===== config.mk =====
export PLATFORM = asap7
export DESIGN_NAME = thunderbird_tail_fsm
export DESIGN_NICKNAME = d
export VERILOG_FILES = /design/src/rtl/thunderbird_pkg.sv /design/src/rtl/sync_bit.sv /design/src/rtl/thunderbird_tail_fsm.sv
export SDC_FILE = /design/constraint.sdc
export NUM_CORES = 1
export LEC_CHECK = 0
export BUFFER_PORTS_ARGS = -buffer_cell BUFx4_ASAP7_75t_R
export CORE_ASPECT_RATIO = 0.8
export CORE_MARGIN = 0.75
export CORE_UTILIZATION = 30
export CORNER = TC
export DETAILED_ROUTE_END_ITERATION = 8
export GPL_ROUTABILITY_DRIVEN = 1
export PLACE_DENSITY = 0.46
export SYNTH_ARGS = -nofsm -noshare
export SYNTH_HDL_FRONTEND = slang
export SYNTH_SLANG_ARGS = --single-unit

===== constraint.sdc =====
# times in ps, capacitances in fF
create_clock -name clk -period 550 [get_ports clk]
set_input_delay 165 -clock clk [delete_from_list [all_inputs] [get_ports clk]]
set_output_delay 165 -clock clk [all_outputs]
set_load 0.5 [all_outputs]

===== src/rtl/thunderbird_pkg.sv =====
// Shared state encoding and lamp patterns for the Thunderbird tail-light sequencer.
// Lamp vectors are ordered {lc, lb, la, ra, rb, rc}.
package thunderbird_pkg;

    typedef enum logic [2:0] {
        IDLE = 3'd0,
        L1   = 3'd1,
        L2   = 3'd2,
        L3   = 3'd3,
        R1   = 3'd4,
        R2   = 3'd5,
        R3   = 3'd6,
        LR3  = 3'd7
    } state_t;

    localparam logic [5:0] PAT_IDLE = 6'b000_000;
    localparam logic [5:0] PAT_L1   = 6'b001_000;
    localparam logic [5:0] PAT_L2   = 6'b011_000;
    localparam logic [5:0] PAT_L3   = 6'b111_000;
    localparam logic [5:0] PAT_R1   = 6'b000_100;
    localparam logic [5:0] PAT_R2   = 6'b000_110;
    localparam logic [5:0] PAT_R3   = 6'b000_111;
    localparam logic [5:0] PAT_LR3  = 6'b111_111;

    function automatic logic [5:0] lamp_pattern(input state_t s);
        logic [5:0] p;
        p = PAT_IDLE;
        case (s)
            L1:      p = PAT_L1;
            L2:      p = PAT_L2;
            L3:      p = PAT_L3;
            R1:      p = PAT_R1;
            R2:      p = PAT_R2;
            R3:      p = PAT_R3;
            LR3:     p = PAT_LR3;
            default: p = PAT_IDLE;
        endcase
        return p;
    endfunction

endpackage


===== src/rtl/sync_bit.sv =====
// Multi-flop synchroniser for one asynchronous switch input.
module sync_bit #(
    parameter int SYNC_STAGES = 2
) (
    input  logic clk,
    input  logic rst,
    input  logic d,
    output logic q
);

    logic [SYNC_STAGES-1:0] sr;

    always_ff @(posedge clk or posedge rst) begin
        if (rst) begin
            sr <= '0;
        end else begin
            sr <= {sr[SYNC_STAGES-2:0], d};
        end
    end

    assign q = sr[SYNC_STAGES-1];

endmodule


===== src/rtl/thunderbird_tail_fsm.sv =====
// Thunderbird tail-light sequencer: synchronised switches drive a Moore FSM
// that steps once per clk_en strobe, with registered lamp outputs.
//
// state | meaning
// IDLE  | all lamps off, waiting for a switch
// L1    | la on
// L2    | la, lb on
// L3    | la, lb, lc on
// R1    | ra on
// R2    | ra, rb on
// R3    | ra, rb, rc on
// LR3   | all six on (hazard, or left and right together)
module thunderbird_tail_fsm
    import thunderbird_pkg::*;
#(
    parameter int SYNC_STAGES = 2
) (
    input  logic clk,
    input  logic rst,
    input  logic clk_en,
    input  logic left,
    input  logic right,
    input  logic haz,
    output logic la,
    output logic lb,
    output logic lc,
    output logic ra,
    output logic rb,
    output logic rc,
    output logic busy
);

    logic   left_s;
    logic   right_s;
    logic   haz_s;
    state_t state;
    state_t next_state;
    logic [5:0] lamps;

    sync_bit #(.SYNC_STAGES(SYNC_STAGES)) u_sync_left (
        .clk (clk),
        .rst (rst),
        .d   (left),
        .q   (left_s)
    );

    sync_bit #(.SYNC_STAGES(SYNC_STAGES)) u_sync_right (
        .clk (clk),
        .rst (rst),
        .d   (right),
        .q   (right_s)
    );

    sync_bit #(.SYNC_STAGES(SYNC_STAGES)) u_sync_haz (
        .clk (clk),
        .rst (rst),
        .d   (haz),
        .q   (haz_s)
    );

    // Turn sequences run to completion unless the hazard switch pre-empts them.
    always_comb begin
        next_state = IDLE;
        case (state)
            IDLE: begin
                if (haz_s || (left_s && right_s)) begin
                    next_state = LR3;
                end else if (left_s) begin
                    next_state = L1;
                end else if (right_s) begin
                    next_state = R1;
                end else begin
                    next_state = IDLE;
                end
            end
            L1:      next_state = haz_s ? LR3 : L2;
            L2:      next_state = haz_s ? LR3 : L3;
            L3:      next_state = haz_s ? LR3 : IDLE;
            R1:      next_state = haz_s ? LR3 : R2;
            R2:      next_state = haz_s ? LR3 : R3;
            R3:      next_state = haz_s ? LR3 : IDLE;
            LR3:     next_state = IDLE;
            default: next_state = IDLE;
        endcase
    end

    // Lamps and busy are decoded from next_state so they land on the same edge as state.
    always_ff @(posedge clk or posedge rst) begin
        if (rst) begin
            state <= IDLE;
            lamps <= PAT_IDLE;
            busy  <= 1'b0;
        end else if (clk_en) begin
            state <= next_state;
            lamps <= lamp_pattern(next_state);
            busy  <= (next_state != IDLE);
        end
    end

    assign lc = lamps[5];
    assign lb = lamps[4];
    assign la = lamps[3];
    assign ra = lamps[2];
    assign rb = lamps[1];
    assign rc = lamps[0];

endmodule


===== asap7_excerpts/config.mk =====
# Excerpt of asap7/config.mk
# The design's config.mk overrides what is set with ?=.
export DONT_USE_CELLS          = *x1p*_ASAP7* *xp*_ASAP7*
export DONT_USE_CELLS          += SDF* ICG*
export MIN_ROUTING_LAYER       ?= M2
export MIN_CLK_ROUTING_LAYER   ?= M4
export MAX_ROUTING_LAYER       ?= M7

===== asap7_excerpts/tech.lef =====
# Excerpt of asap7/lef/asap7_tech_1x_201209.lef
LAYER M1
  TYPE ROUTING ;
  DIRECTION VERTICAL ;
  PITCH 0.036 ;
  WIDTH 0.018 ;
END M1
LAYER M2
  TYPE ROUTING ;
  DIRECTION HORIZONTAL ;
  WIDTH 0.018 ;
  PITCH 0.045 0.036 ;
END M2
LAYER M3
  TYPE ROUTING ;
  DIRECTION VERTICAL ;
  PITCH 0.036 ;
  WIDTH 0.018 ;
END M3
LAYER M4
  TYPE ROUTING ;
  DIRECTION HORIZONTAL ;
  PITCH 0.048 ;
  WIDTH 0.024 ;
END M4
LAYER M5
  TYPE ROUTING ;
  DIRECTION VERTICAL ;
  PITCH 0.048 ;
  WIDTH 0.024 ;
END M5
LAYER M6
  TYPE ROUTING ;
  DIRECTION HORIZONTAL ;
  PITCH 0.064 ;
  WIDTH 0.032 ;
END M6
LAYER M7
  TYPE ROUTING ;
  DIRECTION VERTICAL ;
  PITCH 0.064 ;
  WIDTH 0.032 ;
  TYPE ROUTING ;
  DIRECTION VERTICAL ;
END M7
# Excerpt of asap7/lef/asap7sc7p5t_28_R_1x_220121a.lef
SITE asap7sc7p5t
  CLASS CORE ;
  SIZE 0.054 BY 0.270 ;
END asap7sc7p5t

===== asap7_excerpts/setRC.tcl =====
# Excerpt of asap7/setRC.tcl
# Resistance in kohm and capacitance in fF, per um of wire. Final timing uses extracted values instead.
set_layer_rc -layer M2 -resistance 4.62311E-02 -capacitance 1.84542E-01
set_layer_rc -layer M3 -resistance 3.63251E-02 -capacitance 1.53955E-01
set_layer_rc -layer M4 -resistance 2.03083E-02 -capacitance 1.89434E-01
set_layer_rc -layer M5 -resistance 1.93005E-02 -capacitance 1.71593E-01
set_layer_rc -layer M6 -resistance 1.18619E-02 -capacitance 1.76146E-01
set_layer_rc -layer M7 -resistance 1.25311E-02 -capacitance 1.47030E-01
set_wire_rc -signal -resistance 3.23151E-02 -capacitance 1.73323E-01
set_wire_rc -clock -resistance 5.13971E-02 -capacitance 1.44549E-01

===== asap7_excerpts/cells.lib =====
/* An excerpt, not the whole library; the values are those that the flow read. It holds, for a
   selection of cell families, the type with the most total area after synthesis of the first run.
   Some cells of the worst setup path after synthesis of the first run are included. Some of that
   path's arcs have their delay table, in full. Of an arc's conditions, only those that set its
   delay on the path are kept. The other tables are samples, cut to their first index points. All
   files have the units and conditions of the first. Other cells, attributes and tables are omitted.
   */
/* asap7/lib/NLDM/asap7sc7p5t_AO_RVT_TT_nldm_211120.lib.gz */
library (asap7sc7p5t_AO_RVT_TT_nldm_211120) {
  delay_model : table_lookup;
  capacitive_load_unit (1,ff);
  leakage_power_unit : "1pW";
  time_unit : "1ps";
  voltage_unit : "1V";
  input_threshold_pct_fall : 50;
  input_threshold_pct_rise : 50;
  nom_temperature : 25;
  nom_voltage : 0.7;
  output_threshold_pct_fall : 50;
  output_threshold_pct_rise : 50;
  slew_lower_threshold_pct_fall : 10;
  slew_lower_threshold_pct_rise : 10;
  slew_upper_threshold_pct_fall : 90;
  slew_upper_threshold_pct_rise : 90;
  operating_conditions (PVT_0P7V_25C) {
    process : 1;
    temperature : 25;
    voltage : 0.7;
  }
  cell (AO21x1_ASAP7_75t_R) {
    area : 0.08748;
    leakage_power () {
      value : 121.333;
    }
    pin (Y) {
      direction : output;
      function : "(A1 * A2) + (B)";
    }
    pin (A1) {
      direction : input;
      capacitance : 0.556025;
      rise_capacitance : 0.556025;
      fall_capacitance : 0.547479;
    }
    pin (A2) {
      direction : input;
      capacitance : 0.57002;
      rise_capacitance : 0.57002;
      fall_capacitance : 0.56961;
    }
    pin (B) {
      direction : input;
      capacitance : 0.570737;
      rise_capacitance : 0.56451;
      fall_capacitance : 0.570737;
    }
  }
}
/* asap7/lib/NLDM/asap7sc7p5t_INVBUF_RVT_TT_nldm_220122.lib.gz */
library (asap7sc7p5t_INVBUF_RVT_TT_nldm_211120) {
  lu_table_template (delay_template_7x7_x1) {
    variable_1 : input_net_transition;
    variable_2 : total_output_net_capacitance;
  }
  power_lut_template (power_template_7x7_x1) {
    variable_1 : input_transition_time;
    variable_2 : total_output_net_capacitance;
  }
  cell (INVx1_ASAP7_75t_R) {
    area : 0.04374;
    leakage_power () {
      value : 51.1588;
    }
    pin (Y) {
      direction : output;
      function : "!A";
      timing () {
        related_pin : "A";
        timing_sense : negative_unate;
        timing_type : combinational;
        cell_fall (delay_template_7x7_x1) {
          index_1 ("5, 10, 20, 40, 80, 160, 320");
          index_2 ("0.72, 1.44, 2.88, 5.76, 11.52, 23.04, 46.08");
          values ( \
            "6.00518, 8.39622, 13.0781, 22.4237, 41.1426, 78.379, 153.031", \
            "7.71302, 10.1596, 14.8368, 24.1492, 42.761, 80.0613, 154.617", \
            "10.1061, 13.3743, 18.4017, 27.697, 46.399, 83.5346, 158.105", \
            "13.269, 17.8226, 24.5832, 35.049, 53.655, 90.7296, 165.181", \
            "17.3575, 23.7179, 33.1966, 47.1425, 68.0362, 105.158, 179.514", \
            "22.5185, 31.2389, 44.3655, 63.7283, 92.1292, 134.491, 208.906", \
            "28.6074, 40.4989, 58.5851, 85.3283, 124.678, 182.428, 267.697" \
          );
        }
      }
      internal_power () {
        related_pin : "A";
        rise_power (power_template_7x7_x1) {
          index_1 ("5, 10");
          index_2 ("0.72, 1.44, 2.88");
          values ( \
            "0.121576, 0.124757, 0.126906", \
            "0.116237, 0.119238, 0.120157" \
          );
        }
      }
    }
    pin (A) {
      direction : input;
      capacitance : 0.619928;
      rise_capacitance : 0.619928;
      fall_capacitance : 0.619647;
    }
  }
}
/* asap7/lib/NLDM/asap7sc7p5t_OA_RVT_TT_nldm_211120.lib.gz */
library (asap7sc7p5t_OA_RVT_TT_nldm_211120) {
  lu_table_template (delay_template_7x7_x1) {
    variable_1 : input_net_transition;
    variable_2 : total_output_net_capacitance;
  }
  cell (OA21x2_ASAP7_75t_R) {
    area : 0.10206;
    leakage_power () {
      value : 177.822;
    }
    pin (Y) {
      direction : output;
      function : "(A1 * B) + (A2 * B)";
    }
    pin (A1) {
      direction : input;
      capacitance : 0.554684;
      rise_capacitance : 0.547145;
      fall_capacitance : 0.554684;
    }
    pin (A2) {
      direction : input;
      capacitance : 0.584891;
      rise_capacitance : 0.583924;
      fall_capacitance : 0.584891;
    }
    pin (B) {
      direction : input;
      capacitance : 0.572654;
      rise_capacitance : 0.572654;
      fall_capacitance : 0.565111;
    }
  }
  cell (OAI21x1_ASAP7_75t_R) {
    area : 0.11664;
    pin (Y) {
      direction : output;
      function : "(!A1 * !A2) + (!B)";
      timing () {
        related_pin : "B";
        timing_sense : negative_unate;
        timing_type : combinational;
        when : "(!A1 * A2)";
        cell_rise (delay_template_7x7_x1) {
          index_1 ("5, 10, 20, 40, 80, 160, 320");
          index_2 ("0.72, 1.44, 2.88, 5.76, 11.52, 23.04, 46.08");
          values ( \
            "5.88369, 7.38164, 10.3578, 16.1743, 27.6714, 50.6539, 96.2304", \
            "7.60253, 9.22537, 12.1412, 17.976, 29.5605, 52.441, 97.9558", \
            "10.0604, 12.2765, 15.8883, 21.7398, 33.3176, 56.1454, 101.611", \
            "13.3827, 16.5399, 21.5145, 29.0774, 40.9278, 63.4128, 109.339", \
            "17.9001, 22.2885, 29.1687, 39.7426, 55.1024, 79.0053, 123.973", \
            "23.9921, 30.0369, 39.4875, 54.3169, 75.889, 107.361, 154.853", \
            "32.6278, 40.5544, 53.4187, 73.6242, 103.975, 147.918, 211.22" \
          );
        }
      }
    }
    pin (A1) {
      direction : input;
      capacitance : 1.1124;
      rise_capacitance : 1.1124;
      fall_capacitance : 1.09705;
    }
    pin (A2) {
      direction : input;
      capacitance : 0.952497;
      rise_capacitance : 0.952497;
      fall_capacitance : 0.952422;
    }
    pin (B) {
      direction : input;
      capacitance : 1.25069;
      rise_capacitance : 1.24855;
      fall_capacitance : 1.25069;
    }
  }
}
/* asap7/lib/NLDM/asap7sc7p5t_SEQ_RVT_TT_nldm_220123.lib */
library (asap7sc7p5t_SEQ_RVT_TT_nldm_220123) {
  power_lut_template (passive_power_template_7x1) {
    variable_1 : input_transition_time;
  }
  cell (DFFASRHQNx1_ASAP7_75t_R) {
    area : 0.37908;
    leakage_power () {
      value : 288.555;
    }
    pin (QN) {
      direction : output;
      function : "IQN";
    }
    pin (CLK) {
      direction : input;
      capacitance : 0.462899;
      rise_capacitance : 0.462899;
      fall_capacitance : 0.461096;
      internal_power () {
        when : "(!D * !RESETN * !SETN * !QN)";
        rise_power (passive_power_template_7x1) {
          index_1 ("5, 10, 20");
          values ( \
            "0.267014, 0.264108, 0.259228" \
          );
        }
      }
    }
    pin (D) {
      direction : input;
      capacitance : 0.561679;
      rise_capacitance : 0.561679;
      fall_capacitance : 0.558755;
    }
    pin (RESETN) {
      direction : input;
      capacitance : 0.73979;
      rise_capacitance : 0.73979;
      fall_capacitance : 0.737324;
    }
    pin (SETN) {
      direction : input;
      capacitance : 1.07945;
      rise_capacitance : 1.07724;
      fall_capacitance : 1.07945;
    }
    ff (IQN,IQNN) {
      clear : "!SETN";
      clocked_on : "CLK";
      next_state : "!D";
      preset : "!RESETN";
    }
  }
}
/* asap7/lib/NLDM/asap7sc7p5t_SIMPLE_RVT_TT_nldm_211120.lib.gz */
library (asap7sc7p5t_SIMPLE_RVT_TT_nldm_211120) {
  lu_table_template (delay_template_7x7_x1) {
    variable_1 : input_net_transition;
    variable_2 : total_output_net_capacitance;
  }
  cell (NAND2x1_ASAP7_75t_R) {
    area : 0.08748;
    leakage_power () {
      value : 91.2355;
    }
    pin (Y) {
      direction : output;
      function : "(!A) + (!B)";
    }
    pin (A) {
      direction : input;
      capacitance : 0.990183;
      rise_capacitance : 0.990183;
      fall_capacitance : 0.953971;
    }
    pin (B) {
      direction : input;
      capacitance : 0.990331;
      rise_capacitance : 0.988843;
      fall_capacitance : 0.990331;
    }
  }
  cell (OR3x1_ASAP7_75t_R) {
    area : 0.08748;
    pin (Y) {
      direction : output;
      function : "(A) + (B) + (C)";
      timing () {
        related_pin : "A";
        timing_sense : positive_unate;
        timing_type : combinational;
        cell_fall (delay_template_7x7_x1) {
          index_1 ("5, 10, 20, 40, 80, 160, 320");
          index_2 ("0.72, 1.44, 2.88, 5.76, 11.52, 23.04, 46.08");
          values ( \
            "25.7458, 29.3404, 35.2803, 45.5561, 64.7056, 102.143, 176.808", \
            "26.7856, 30.3813, 36.3023, 46.604, 65.7187, 103.179, 177.828", \
            "29.6559, 33.2429, 39.1567, 49.4658, 68.614, 106.062, 180.722", \
            "35.1281, 38.7962, 44.7739, 55.0552, 74.2353, 111.694, 186.353", \
            "43.2963, 47.0516, 53.1983, 63.8639, 83.2008, 120.714, 195.362", \
            "55.0486, 59.0514, 65.3853, 75.8466, 95.5756, 133.269, 208.129", \
            "72.1277, 76.5694, 83.3569, 94.335, 113.851, 151.605, 226.904" \
          );
        }
      }
    }
    pin (A) {
      direction : input;
      capacitance : 0.591509;
      rise_capacitance : 0.591509;
      fall_capacitance : 0.589412;
    }
    pin (B) {
      direction : input;
      capacitance : 0.553062;
      rise_capacitance : 0.541743;
      fall_capacitance : 0.553062;
    }
    pin (C) {
      direction : input;
      capacitance : 0.553348;
      rise_capacitance : 0.540973;
      fall_capacitance : 0.553348;
    }
  }
}

Yosys cells after proc, flatten, opt, wreduce, memory -nomap -nowiden. Index checks and enable logic that the tools add are counted. W data, S select, Z words.

Register bits: 16. Bits in latches: 0. RAM bits: 0. Memory bits (read-only): 0. Bits of input ports: 6. Output and inout port bits: 7. Logic and storage cells: 35. Memories: 0.

$add $sub $neg: 0. Multipliers: 0. Div/mod/pow operators: 0. Magnitude comparators: 0. Equality and inequality tests: 14. Shift operators: 0. Muxes and demuxes: 10. Bitwise gates (word level): 0. Reductions and logical operators: 5.

Operators by type and width (number): $pmux W6 S7 (1); $eq A3 B3 Y1 const B (8); $pmux W3 S7 (1); $mux W3 (6); $eq A3 B2 Y1 const B (4); $eq A3 B1 Y1 const B (2); $logic_not A3 Y1 (1); $reduce_bool A3 Y1 (1); $mux W2 (1); $reduce_or A2 Y1 (1); $logic_and A1 B1 Y1 (1); $logic_or A1 B1 Y1 (1); $mux W1 (1).

Logic depth before layout (Yosys ltp). Gate-level depths: netlist of the first run.

Depth after elaboration: 6. Depth in mapped cells: 6. Gate-level depth less buffers: 5.

By module. From an unflattened synthesis of the first run, not the netlist that was laid out.

Cells, all modules: 72. Area, all modules: 10.425 um^2.

By module, submodules not included: thunderbird_tail_fsm (times used 1, cells an instance 54, area each 7.363 um^2, sequential area each 3.412 um^2); sync_bit (times used 3, cells an instance 6, area each 1.021 um^2, sequential area each 0.758 um^2).

Least setup slack after synthesis of the first run. OpenSTA, ideal clock, no wires.

Path type: input to register. Start: input port clk_en. End: register lamps[0]. Library setup time: 27.2 ps. Data arrival time: 227.9 ps. Data required time: 522.8 ps. Setup slack: 294.9 ps. Stages: 3. Buffers on the path: 0. Cell sequence: INVx1 OR3x1 OAI21x1.

RTL lines: start: declaration (line thunderbird_tail_fsm.sv:20) `input logic clk_en,`; end signal: assignment (line thunderbird_tail_fsm.sv:95) `lamps <= lamp_pattern(next_state);`; end: declaration (line thunderbird_tail_fsm.sv:38) `logic [5:0] lamps;`.

Worst setup path in the final report of the first run.
Start: register lamps[2]. End: output port ra.

RTL lines: end: declaration (line thunderbird_tail_fsm.sv:27) `output logic ra,`.

No word-level cell between the ends.

Use of the excerpt's cells after synthesis of the first run.
Cells by type: DFFASRHQNx1 (number 15, total area 5.686 um^2); INVx1 (number 13, total area 0.569 um^2); OA21x2 (number 5, total area 0.510 um^2); NAND2x1 (number 5, total area 0.437 um^2); AO21x1 (number 4, total area 0.350 um^2); OAI21x1 (number 3, total area 0.350 um^2); OR3x1 (number 3, total area 0.262 um^2); types not in the excerpt (16) (number 22, total area 2.289 um^2); all cells (number 70, total area 10.454 um^2).

Cell delays on the worst setup path before layout of the first run. OpenSTA, ideal clock, no wires.

Path type: input to register. Input arrival: 165.0 ps.

Arc by arc: INVx1 (arc A->Y, edge in and out rise->fall, slew at the input 0.0 ps, fanout 7, output load 4.92 fF, cell delay 18.0 ps, output arrival 183.0 ps); OR3x1 (arc A->Y, edge in and out fall->fall, slew at the input 34.4 ps, fanout 1, output load 1.25 fF, cell delay 36.3 ps, output arrival 219.2 ps); OAI21x1 (arc B->Y, edge in and out fall->rise, slew at the input 16.0 ps, fanout 1, output load 0.56 fF, cell delay 8.6 ps, output arrival 227.9 ps).

Data arrival time: 227.9 ps. Data required time: 522.8 ps. Setup slack: 294.9 ps.

==> results.cfg, run 1 <==
[timing]
finalMaxSlewViolations = 0
skew_ps = 4.32
fin_crit_ps = 345
worstMarginPinSlew_ps = 122
tns_ps = 0
rsz0062_at_grt = false
hold_viol = 0
setup_viol = 0
max_freq_ghz = 2.90
slew_headroom_pct = 61.7
timing.final.crit_share_pct = 62.7

[critical_path]
crit_chain = INVx3, BUFx4
cp-start-kind = flip-flop
cpPeakStageDelay_ps = 88
cp.arrival_ps = 180
crit_fanout = 6
crit_required_ps = 385
endpoint_kind = output port
critPathSlowestCell = DFFASRHQNx1
crit_type = reg -> out

[status]
status = completed

[cts]
cts_resized = 0
cts_buffers = 3
clock_path_buffers = 2
clock_sinks = 15
hold_buffers = 0
root_buffer = BUFx2
cts_setup_buffers = 0
htreeDepth = 1
clk_latency_ps = 44
clk_pin_slew_ps = 26
cts_tree = built

[global_routing]
grt_overflow_total = 0
grt.total_usage_pct = 4.06
grt_pass1_vias = 632
grt_pass1_wl_um = 275
grt_max_degree = 16

[yosys]
yosys_register_bits = 15
synth_warnings = 1
synth_area_per_cell_um2 = 0.149
netlist_instances = 70
synth_cell_types = 23
synth_common_cells = DFFASRHQNx1 (15), INVx1 (13), NAND2x1 (5), OA21x2 (5), AO21x1 (4)
synth_top_area_share_pct = 54.4
netlist_area_um2 = 10.5
ys.flop_type = DFFASRHQNx1
async_flop_share_pct = 100
synth_top_area_cell = DFFASRHQNx1
seq_area_frac_synth_pct = 54.4
synth_area_leaders = DFFASRHQNx1 (54%), INVx1 (5.4%), OA21x2 (4.9%), NAND2x1 (4.2%), AO21x1 (3.3%)
synth_most_common_cell = DFFASRHQNx1

[route]
drt_iter0_markers = 8
vias = 669
drc_errors = 0
wl_m4_um = 9
first_pass_iters = 2
drt-total-wl_um = 157
wl_m2_um = 72
dr_wl_m3_um = 70
vias_per_cell = 4.96
postRouteAntennaNets = 0
wl_per_cell_um = 1.16

[layout]
area_growth_pct = 27.5
postLayoutCellArea_um2 = 13.3
layout-drive-gt1-share_pct = 32.0
diodes = 0
fin_nets = 104

[floorplanning]
io_pins = 13
start_util_pct = 30.9
fp.dieW_um = 8.10
dieHeight_um = 6.78
coreArea_um2 = 33.8
rows = 19
die_area_um2 = 54.9

[pwr]
leakagePower_nw = 7.98
power.density_nw_per_um2 = 8280
vdd_drop_max_mv = 1.28

[place]
dpl-instance-area_um2 = 13.0
gp_congestion = 0.492
dp_hpwl_um = 120
io_buffers = 12

[job]
drv_cap = 0

[worst_hold_path]
hp-class = reg -> reg
## sequential cells by signal (all words and copies together) (netlist names)
name             cells
u_sync_left.sr       2
u_sync_right.sr      2
busy                 1
u_sync_haz.sr        2
lamps                6
state                2
## power by group
part / internal (mW) / leakage (nW) / total [mW] / switching (mW)
clock: 0.00741 / 0.273 / 0.0176 / 0.0102
combinational: 0.0269 / 4.99 / 0.0458 / 0.0189
sequential: 0.0388 / 2.71 / 0.0469 / 0.00806
## routing by layer
layer  vias to the layer above  track usage [%]  part of all wire, %
M1                         260                -                    -
M2                         374             9.68                   46
M3                          27             6.92                   45
M4                           8             1.65                  5.7
M5                           0             1.79                  3.2
M6                           0                0                    0
M7                           -                0                    0
## final cells by class
| type | instances | area [um2] |
|---|---|---|
| inverters | 15 | 0.700 |
| multi-input cells | 36 | 3.66 |
| clock buffers | 4 | 0.292 |
| tie cells | 15 | 0.656 |
| flip-flops and latches | 15 | 5.69 |
| well taps | 38 | 1.11 |
| repair buffers | 12 | 1.22 |
| fillers | 192 | 20.5 |
## cell usage in the layout (no fill, tap or decap), types with 3 or more instances in the layout
| cell type | instances |
|---|---|
| OR3x1 | 3 |
| INVx1 | 13 |
| BUFx2 | 4 |
| BUFx4 | 12 |
| OA21x2 | 5 |
| TIEHIx1 | 15 |
| DFFASRHQNx1 | 15 |
| AO21x1 | 4 |
| NOR2x1 | 3 |
| NAND2x1 | 5 |
| OAI21x1 | 3 |
## per-stage QoR
step           std cells  power [mW]  hold slack (ps)  setup WS (ps)  utilization (%)
2_1_floorplan         84      0.0836             46.6            295                -
3_3_place_gp         131      0.0945             46.9            250             38.6
3_5_place_dp         131      0.0941             47.3            247             38.6
4_1_cts              135       0.112             46.0            203             39.4
5_1_grt              135       0.116             48.0            196             39.4
6_report             135       0.110             45.8            205             39.4
## worst max-delay path, delay by kind of cell, from the launching register on
family / cells / cell delay, ps
flops: 1 / 88
buf+inv: 2 / 49
## path summary, 6_finish.rpt
path                                  start                to  slack (ps)  cells after the start
max in group asynchronous               rst          lamps[2]         370                      2
min                        u_sync_haz.sr[0]  u_sync_haz.sr[1]          46                      1
min reg2reg                u_sync_haz.sr[0]  u_sync_haz.sr[1]          46                      1
max reg2reg                        state[1]          lamps[3]         301                      5
max                                lamps[2]                ra         205                      2
min in group asynchronous               rst          state[0]         153                      2
## kinds of logic (layout without fill, tap and decap cells)
family | after synthesis | count (layout) | synth area share (%)
adders and majority gates | 2 | 2 | 2.79
other | 1 | 15 | 0.418
AOI/OAI and AO/OA | 17 | 17 | 17.0
DFF | 15 | 15 | 54.4
buffers and inverters | 18 | 31 | 10.2
and+or+nand+nor | 17 | 17 | 15.2
Power figures use the tool's default switching activity.
==> inputs of run 2 (changes only) <==
--- a/config.mk
+++ b/config.mk
@@ -12,7 +12,7 @@
 export CORNER = TC
 export DETAILED_ROUTE_END_ITERATION = 8
 export GPL_ROUTABILITY_DRIVEN = 1
-export PLACE_DENSITY = 0.46
+export PLACE_DENSITY = 0.48
 export SYNTH_ARGS = -nofsm -noshare
 export SYNTH_HDL_FRONTEND = slang
 export SYNTH_SLANG_ARGS = --single-unit
==> constraint.sdc (replaced) <==
# times in ps, capacitances in fF
create_clock -name clk -period 300 [get_ports clk]
set_input_delay 90 -clock clk [delete_from_list [all_inputs] [get_ports clk]]
set_output_delay 90 -clock clk [all_outputs]
set_load 0.5 [all_outputs]
==> run 2 against run 1 <==
Compared with the run above:
- first-iteration DRC count is 63% higher
- wire length shrank 2.5%
- highest routed layer unchanged
- hold slack lost 0.13 ps
- clock-buffer cell count is the same
- clock skew down 0.64 ps
- cell count did not move
- combinational power grew 84%
- die area stayed put
- register-to-register slack got worse by 250 ps
==> results.cfg, run 2 (synthesis results as in run 1) <==
[status]
status = completed

[floorplanning]
start_util_pct = 30.9
fp.dieW_um = 8.10
coreArea_um2 = 33.8
rows = 19
dieHeight_um = 6.78
io_pins = 13
die_area_um2 = 54.9

[route]
drt_iter0_markers = 13
first_pass_iters = 2
drt-total-wl_um = 153
drc_errors = 0
postRouteAntennaNets = 0
vias = 659
wl_per_cell_um = 1.13
vias_per_cell = 4.88

[cts]
cts_tree = built
cts_setup_buffers = 0
clk_pin_slew_ps = 29
clock_sinks = 15
hold_buffers = 0
htreeDepth = 1
root_buffer = BUFx2
clk_latency_ps = 44
cts_resized = 0
cts_buffers = 3
clock_path_buffers = 2

[place]
io_buffers = 12
dp_hpwl_um = 117
dpl-instance-area_um2 = 13.0
dp.cells = 131
dp_slack_ps = 54.5
gp_congestion = 0.495

[timing]
layout_setup_ws_ps = 27.4
tns_ps = 0
setup_viol = 0
hold_viol = 0
skew_ps = 3.68
holdWs_ps = 45.6
fin_crit_ps = 273
worstMarginPinSlew_ps = 128
timing.final.crit_share_pct = 90.9
rsz0062_at_grt = false
slew_headroom_pct = 59.9
finalMaxSlewViolations = 0
max_freq_ghz = 3.67

[critical_path]
critPathSlowestCell = DFFASRHQNx1
crit_required_ps = 210
crit_buf_inv = 2
crit_cells = 2
crit_chain = INVx3, BUFx4
cp.arrival_ps = 183
r2r_cells = 5
crit_fanout = 6
cpPeakStageDelay_ps = 89
endpoint_kind = output port
crit_type = reg -> out
critPathTopFamily = flip-flops
cp-start-kind = flip-flop

[global_routing]
grt_pass1_vias = 647
grt_overflow_total = 0
grt_max_degree = 16
grt_pass1_wl_um = 270
grt.total_usage_pct = 4.02

[pwr]
comb_power_share_pct = 39.4
clockPowerShare_pct = 20.5
p_seq_share_pct = 40.1
fin_total_pwr_uw = 214
vdd_drop_max_mv = 2.49
power.density_nw_per_um2 = 15900
switching_share_pct = 32.3
intPower_uw = 145
leakagePower_nw = 8.22
p_switching_uw = 69.0

[layout]
largest_reg_flops = 6
post-route-util_pct = 39.8
postLayoutCellArea_um2 = 13.5
diodes = 0
fin_cells = 135
largest-register = lamps
layout-drive-gt1-share_pct = 32.0
area_growth_pct = 28.7
final_cell_mix = DFFASRHQNx1 (15), TIEHIx1 (15), INVx1 (13), BUFx4 (12)
fin_nets = 104

[worst_hold_path]
hp-class = reg -> reg
min_path_cells = 1

[job]
drv_cap = 0
[run 2: cell types whose count changed in the layout (fill, tap and decap cells not counted)]
| cell | before | now |
|---|---|---|
| BUFx10 | 0 | 1 |
| BUFx2 | 4 | 3 |
[run 2: worst paths after layout]
check | startpoint | end | slack, ps
setup reg to reg | lamps[2] | lamps[3] | 50
min in group asynchronous | rst | u_sync_left.sr[0] | 79
hold reg to reg | u_sync_haz.sr[0] | u_sync_haz.sr[1] | 46
hold / removal | u_sync_haz.sr[0] | u_sync_haz.sr[1] | 46
setup / recovery | lamps[2] | ra | 27
max in group asynchronous | rst | lamps[0] | 194
[run 2: final cells by class]
class	count	area [um2]
well taps	38	1.11
fillers	176	20.3
repair buffers	12	1.22
inverters	15	0.700
clock buffers	4	0.423
multi-input cells	36	3.66
tie cells	15	0.656
flip-flops and latches	15	5.69
[run 2: metal layers]
layer / track usage [%] / wire [um] / up-vias
M1: - / - / 260
M4: 2.02 / 9 / 11
M3: 7.67 / 71 / 24
M7: 0 / 0 / -
M5: 1.71 / 5 / 0
M2: 8.42 / 66 / 364
M6: 0 / 0 / 0
[run 2: power by group through the flow]
stage	clock [mW]	sequential [mW]	combinational, mW
2_1_floorplan	0	0.0807	0.0725
3_3_place_gp	0	0.0874	0.0846
3_5_place_dp	0	0.0876	0.0845
4_1_cts	0.0451	0.0859	0.0848
5_1_grt	0.0470	0.0870	0.0890
6_report	0.0439	0.0856	0.0842
==> inputs of run 3 (changes only) <==
--- a/config.mk
+++ b/config.mk
@@ -5,6 +5,7 @@
 export SDC_FILE = /design/constraint.sdc
 export NUM_CORES = 1
 export LEC_CHECK = 0
+export ABC_AREA = 1
 export BUFFER_PORTS_ARGS = -buffer_cell BUFx4_ASAP7_75t_R
 export CORE_ASPECT_RATIO = 0.8
 export CORE_MARGIN = 0.75
@@ -12,7 +13,8 @@
 export CORNER = TC
 export DETAILED_ROUTE_END_ITERATION = 8
 export GPL_ROUTABILITY_DRIVEN = 1
-export PLACE_DENSITY = 0.48
+export GPL_TIMING_DRIVEN = 0
+export PLACE_DENSITY = 0.47
 export SYNTH_ARGS = -nofsm -noshare
 export SYNTH_HDL_FRONTEND = slang
 export SYNTH_SLANG_ARGS = --single-unit
==> run 3 against run 2 <==
Compared with the run above:
- via count up 17%
- clock-buffer cell count unchanged
- design area up 23%
- highest routed layer unchanged
==> results.cfg, run 3 <==
[status]
status = completed

[critical_path]
cp-start-kind = flip-flop
crit_fanout = 8
r2r_cells = 7
crit_required_ps = 210
crit_type = reg -> out
endpoint_kind = output port
cp.arrival_ps = 174

[place]
io_buffers = 11
dp_hpwl_um = 157
gp_congestion = 0.510
dp.cells = 159

[pwr]
comb_power_share_pct = 64.4
intPower_uw = 200
fin_total_pwr_uw = 371
leakagePower_nw = 10.2
clockPowerShare_pct = 11.7
switching_share_pct = 46.1
p_switching_uw = 171
power.density_nw_per_um2 = 22500
vdd_drop_max_mv = 3.93
p_seq_share_pct = 24.0

[cts]
cts_buffers = 3
clock_path_buffers = 2
htreeDepth = 1
hold_buffers = 0
root_buffer = BUFx2
clock_sinks = 15
cts_setup_buffers = 0
clk_pin_slew_ps = 28
cts_resized = 0
cts_tree = built
clk_latency_ps = 43

[route]
drt_iter0_markers = 17
drc_errors = 0
vias_per_cell = 4.72
postRouteAntennaNets = 0
first_pass_iters = 2
wl_per_cell_um = 1.22
vias = 770
drt-total-wl_um = 199

[global_routing]
grt_pass1_vias = 805
grt_max_degree = 16
grt_overflow_total = 0
grt.total_usage_pct = 4.31
grt_pass1_wl_um = 359

[yosys]
yosys_register_bits = 15
synth_most_common_cell = DFFASRHQNx1
netlist_instances = 92
synth_area_leaders = DFFASRHQNx1 (43%), OAI21x1 (8.9%), NAND2x1 (8.0%), NOR2x1 (6.0%), NAND2x2 (5.6%)
netlist_area_um2 = 13.1
synth_cell_types = 22
synth_common_cells = DFFASRHQNx1 (15), INVx1 (14), NAND2x1 (12)
synth_area_per_cell_um2 = 0.142
ys.flop_type = DFFASRHQNx1
synth_top_area_share_pct = 43.4
synth_warnings = 1
synth_top_area_cell = DFFASRHQNx1
seq_area_frac_synth_pct = 43.4
async_flop_share_pct = 100

[worst_hold_path]
hp-class = reg -> reg
min_path_cells = 1

[timing]
timing.final.crit_share_pct = 87.8
skew_ps = 3.35
worstMarginPinSlew_ps = 126
max_freq_ghz = 3.79
slew_headroom_pct = 60.7
hold_viol = 0
rsz0062_at_grt = false
setup_viol = 0
tns_ps = 0
fin_crit_ps = 264
finalMaxSlewViolations = 0

[floorplanning]
io_pins = 13
fp.dieW_um = 8.89
rows = 21
dieHeight_um = 7.41
coreArea_um2 = 41.6
die_area_um2 = 65.9
start_util_pct = 31.5

[layout]
area_growth_pct = 25.8
largest_reg_flops = 6
fin_cells = 163
fin_nets = 128
layout-drive-gt1-share_pct = 28.9
largest-register = lamps
diodes = 0
final_cell_mix = DFFASRHQNx1 (15), TIEHIx1 (15), INVx1 (14), NAND2x1 (12), BUFx4 (11)

[job]
drv_cap = 0
-- run 3: cell count changes in the layout (fill, tap and decap cells not counted), moves of 3 or more --
| cell | delta |
|---|---|
| NAND2x1 | +7 |
| OR3x1 | -3 |
| BUFx6f | +3 |
| NAND2x2 | +5 |
| AOI21x1 | +5 |
| OAI21x1 | +7 |
| NOR2x1 | +6 |
| OA21x2 | -5 |
-- run 3: worst max-delay path: stages (launching register included) --
cell and delay, ps:
DFFASRHQNx1 64, BUFx6f 28, INVx4 13, BUFx4 25
-- run 3: final timing paths --
check	startpoint	end	slack (ps)
min in group asynchronous	rst	lamps[3]	79
min reg2reg	u_sync_haz.sr[0]	u_sync_haz.sr[1]	46
max in group asynchronous	rst	state[0]	195
max reg2reg	u_sync_haz.sr[1]	lamps[1]	51
max	lamps[2]	ra	36
min	u_sync_haz.sr[0]	u_sync_haz.sr[1]	46
-- run 3: routing by layer --
metal  track usage (%)  wire length [um]  vias up
M4                1.78                 9       11
M5                1.81                 7        0
M2                10.6                92      421
M1                   -                 -      317
M6                   0                 0        0
M3                7.28                89       21
M7                   0                 0        -
-- run 3: area by class of cell --
| type | count | area, um2 |
|---|---|---|
| tie | 15 | 0.656 |
| tap | 42 | 1.22 |
| clock buffer | 4 | 0.423 |
| fill | 218 | 25.2 |
| multi-input combinational | 53 | 5.82 |
| sequential | 15 | 5.69 |
| buffer | 4 | 0.510 |
| inverter | 19 | 1.05 |
| timing repair buffer | 11 | 1.12 |
-- run 3: cells by family after synthesis --
kind of cell    count (synthesis)  share of synthesized area, %
buf+inv                        23                          11.9
other cells                     1                         0.334
simple gates                   33                          27.3
flops                          15                          43.4
compound gates                 20                          17.1
-- run 3: power groups by stage --
stage / clock [mW] / combinational, mW / sequential, mW
after floorplan: 0 / 0.201 / 0.0901
after global placement: 0 / 0.241 / 0.0907
after detailed placement: 0 / 0.241 / 0.0910
after CTS: 0.0450 / 0.242 / 0.0890
after global routing: 0.0465 / 0.254 / 0.0902
final: 0.0432 / 0.239 / 0.0889
-- run 3: stage by stage --
| stage | hold slack, ps | cell area, um2 | utilization, % | setup slack, ps |
|---|---|---|---|---|
| after detailed placement | 47.1 | 16.1 | 38.6 | 48.2 |
| after floorplan | 46.6 | 13.7 | - | 68.3 |
| final | 45.6 | 16.5 | 39.6 | 36.5 |
| after global routing | 46.7 | 16.5 | 39.6 | 27.6 |
| after global placement | 46.9 | 16.1 | 38.6 | 46.2 |
| after CTS | 45.7 | 16.5 | 39.6 | 35.0 |
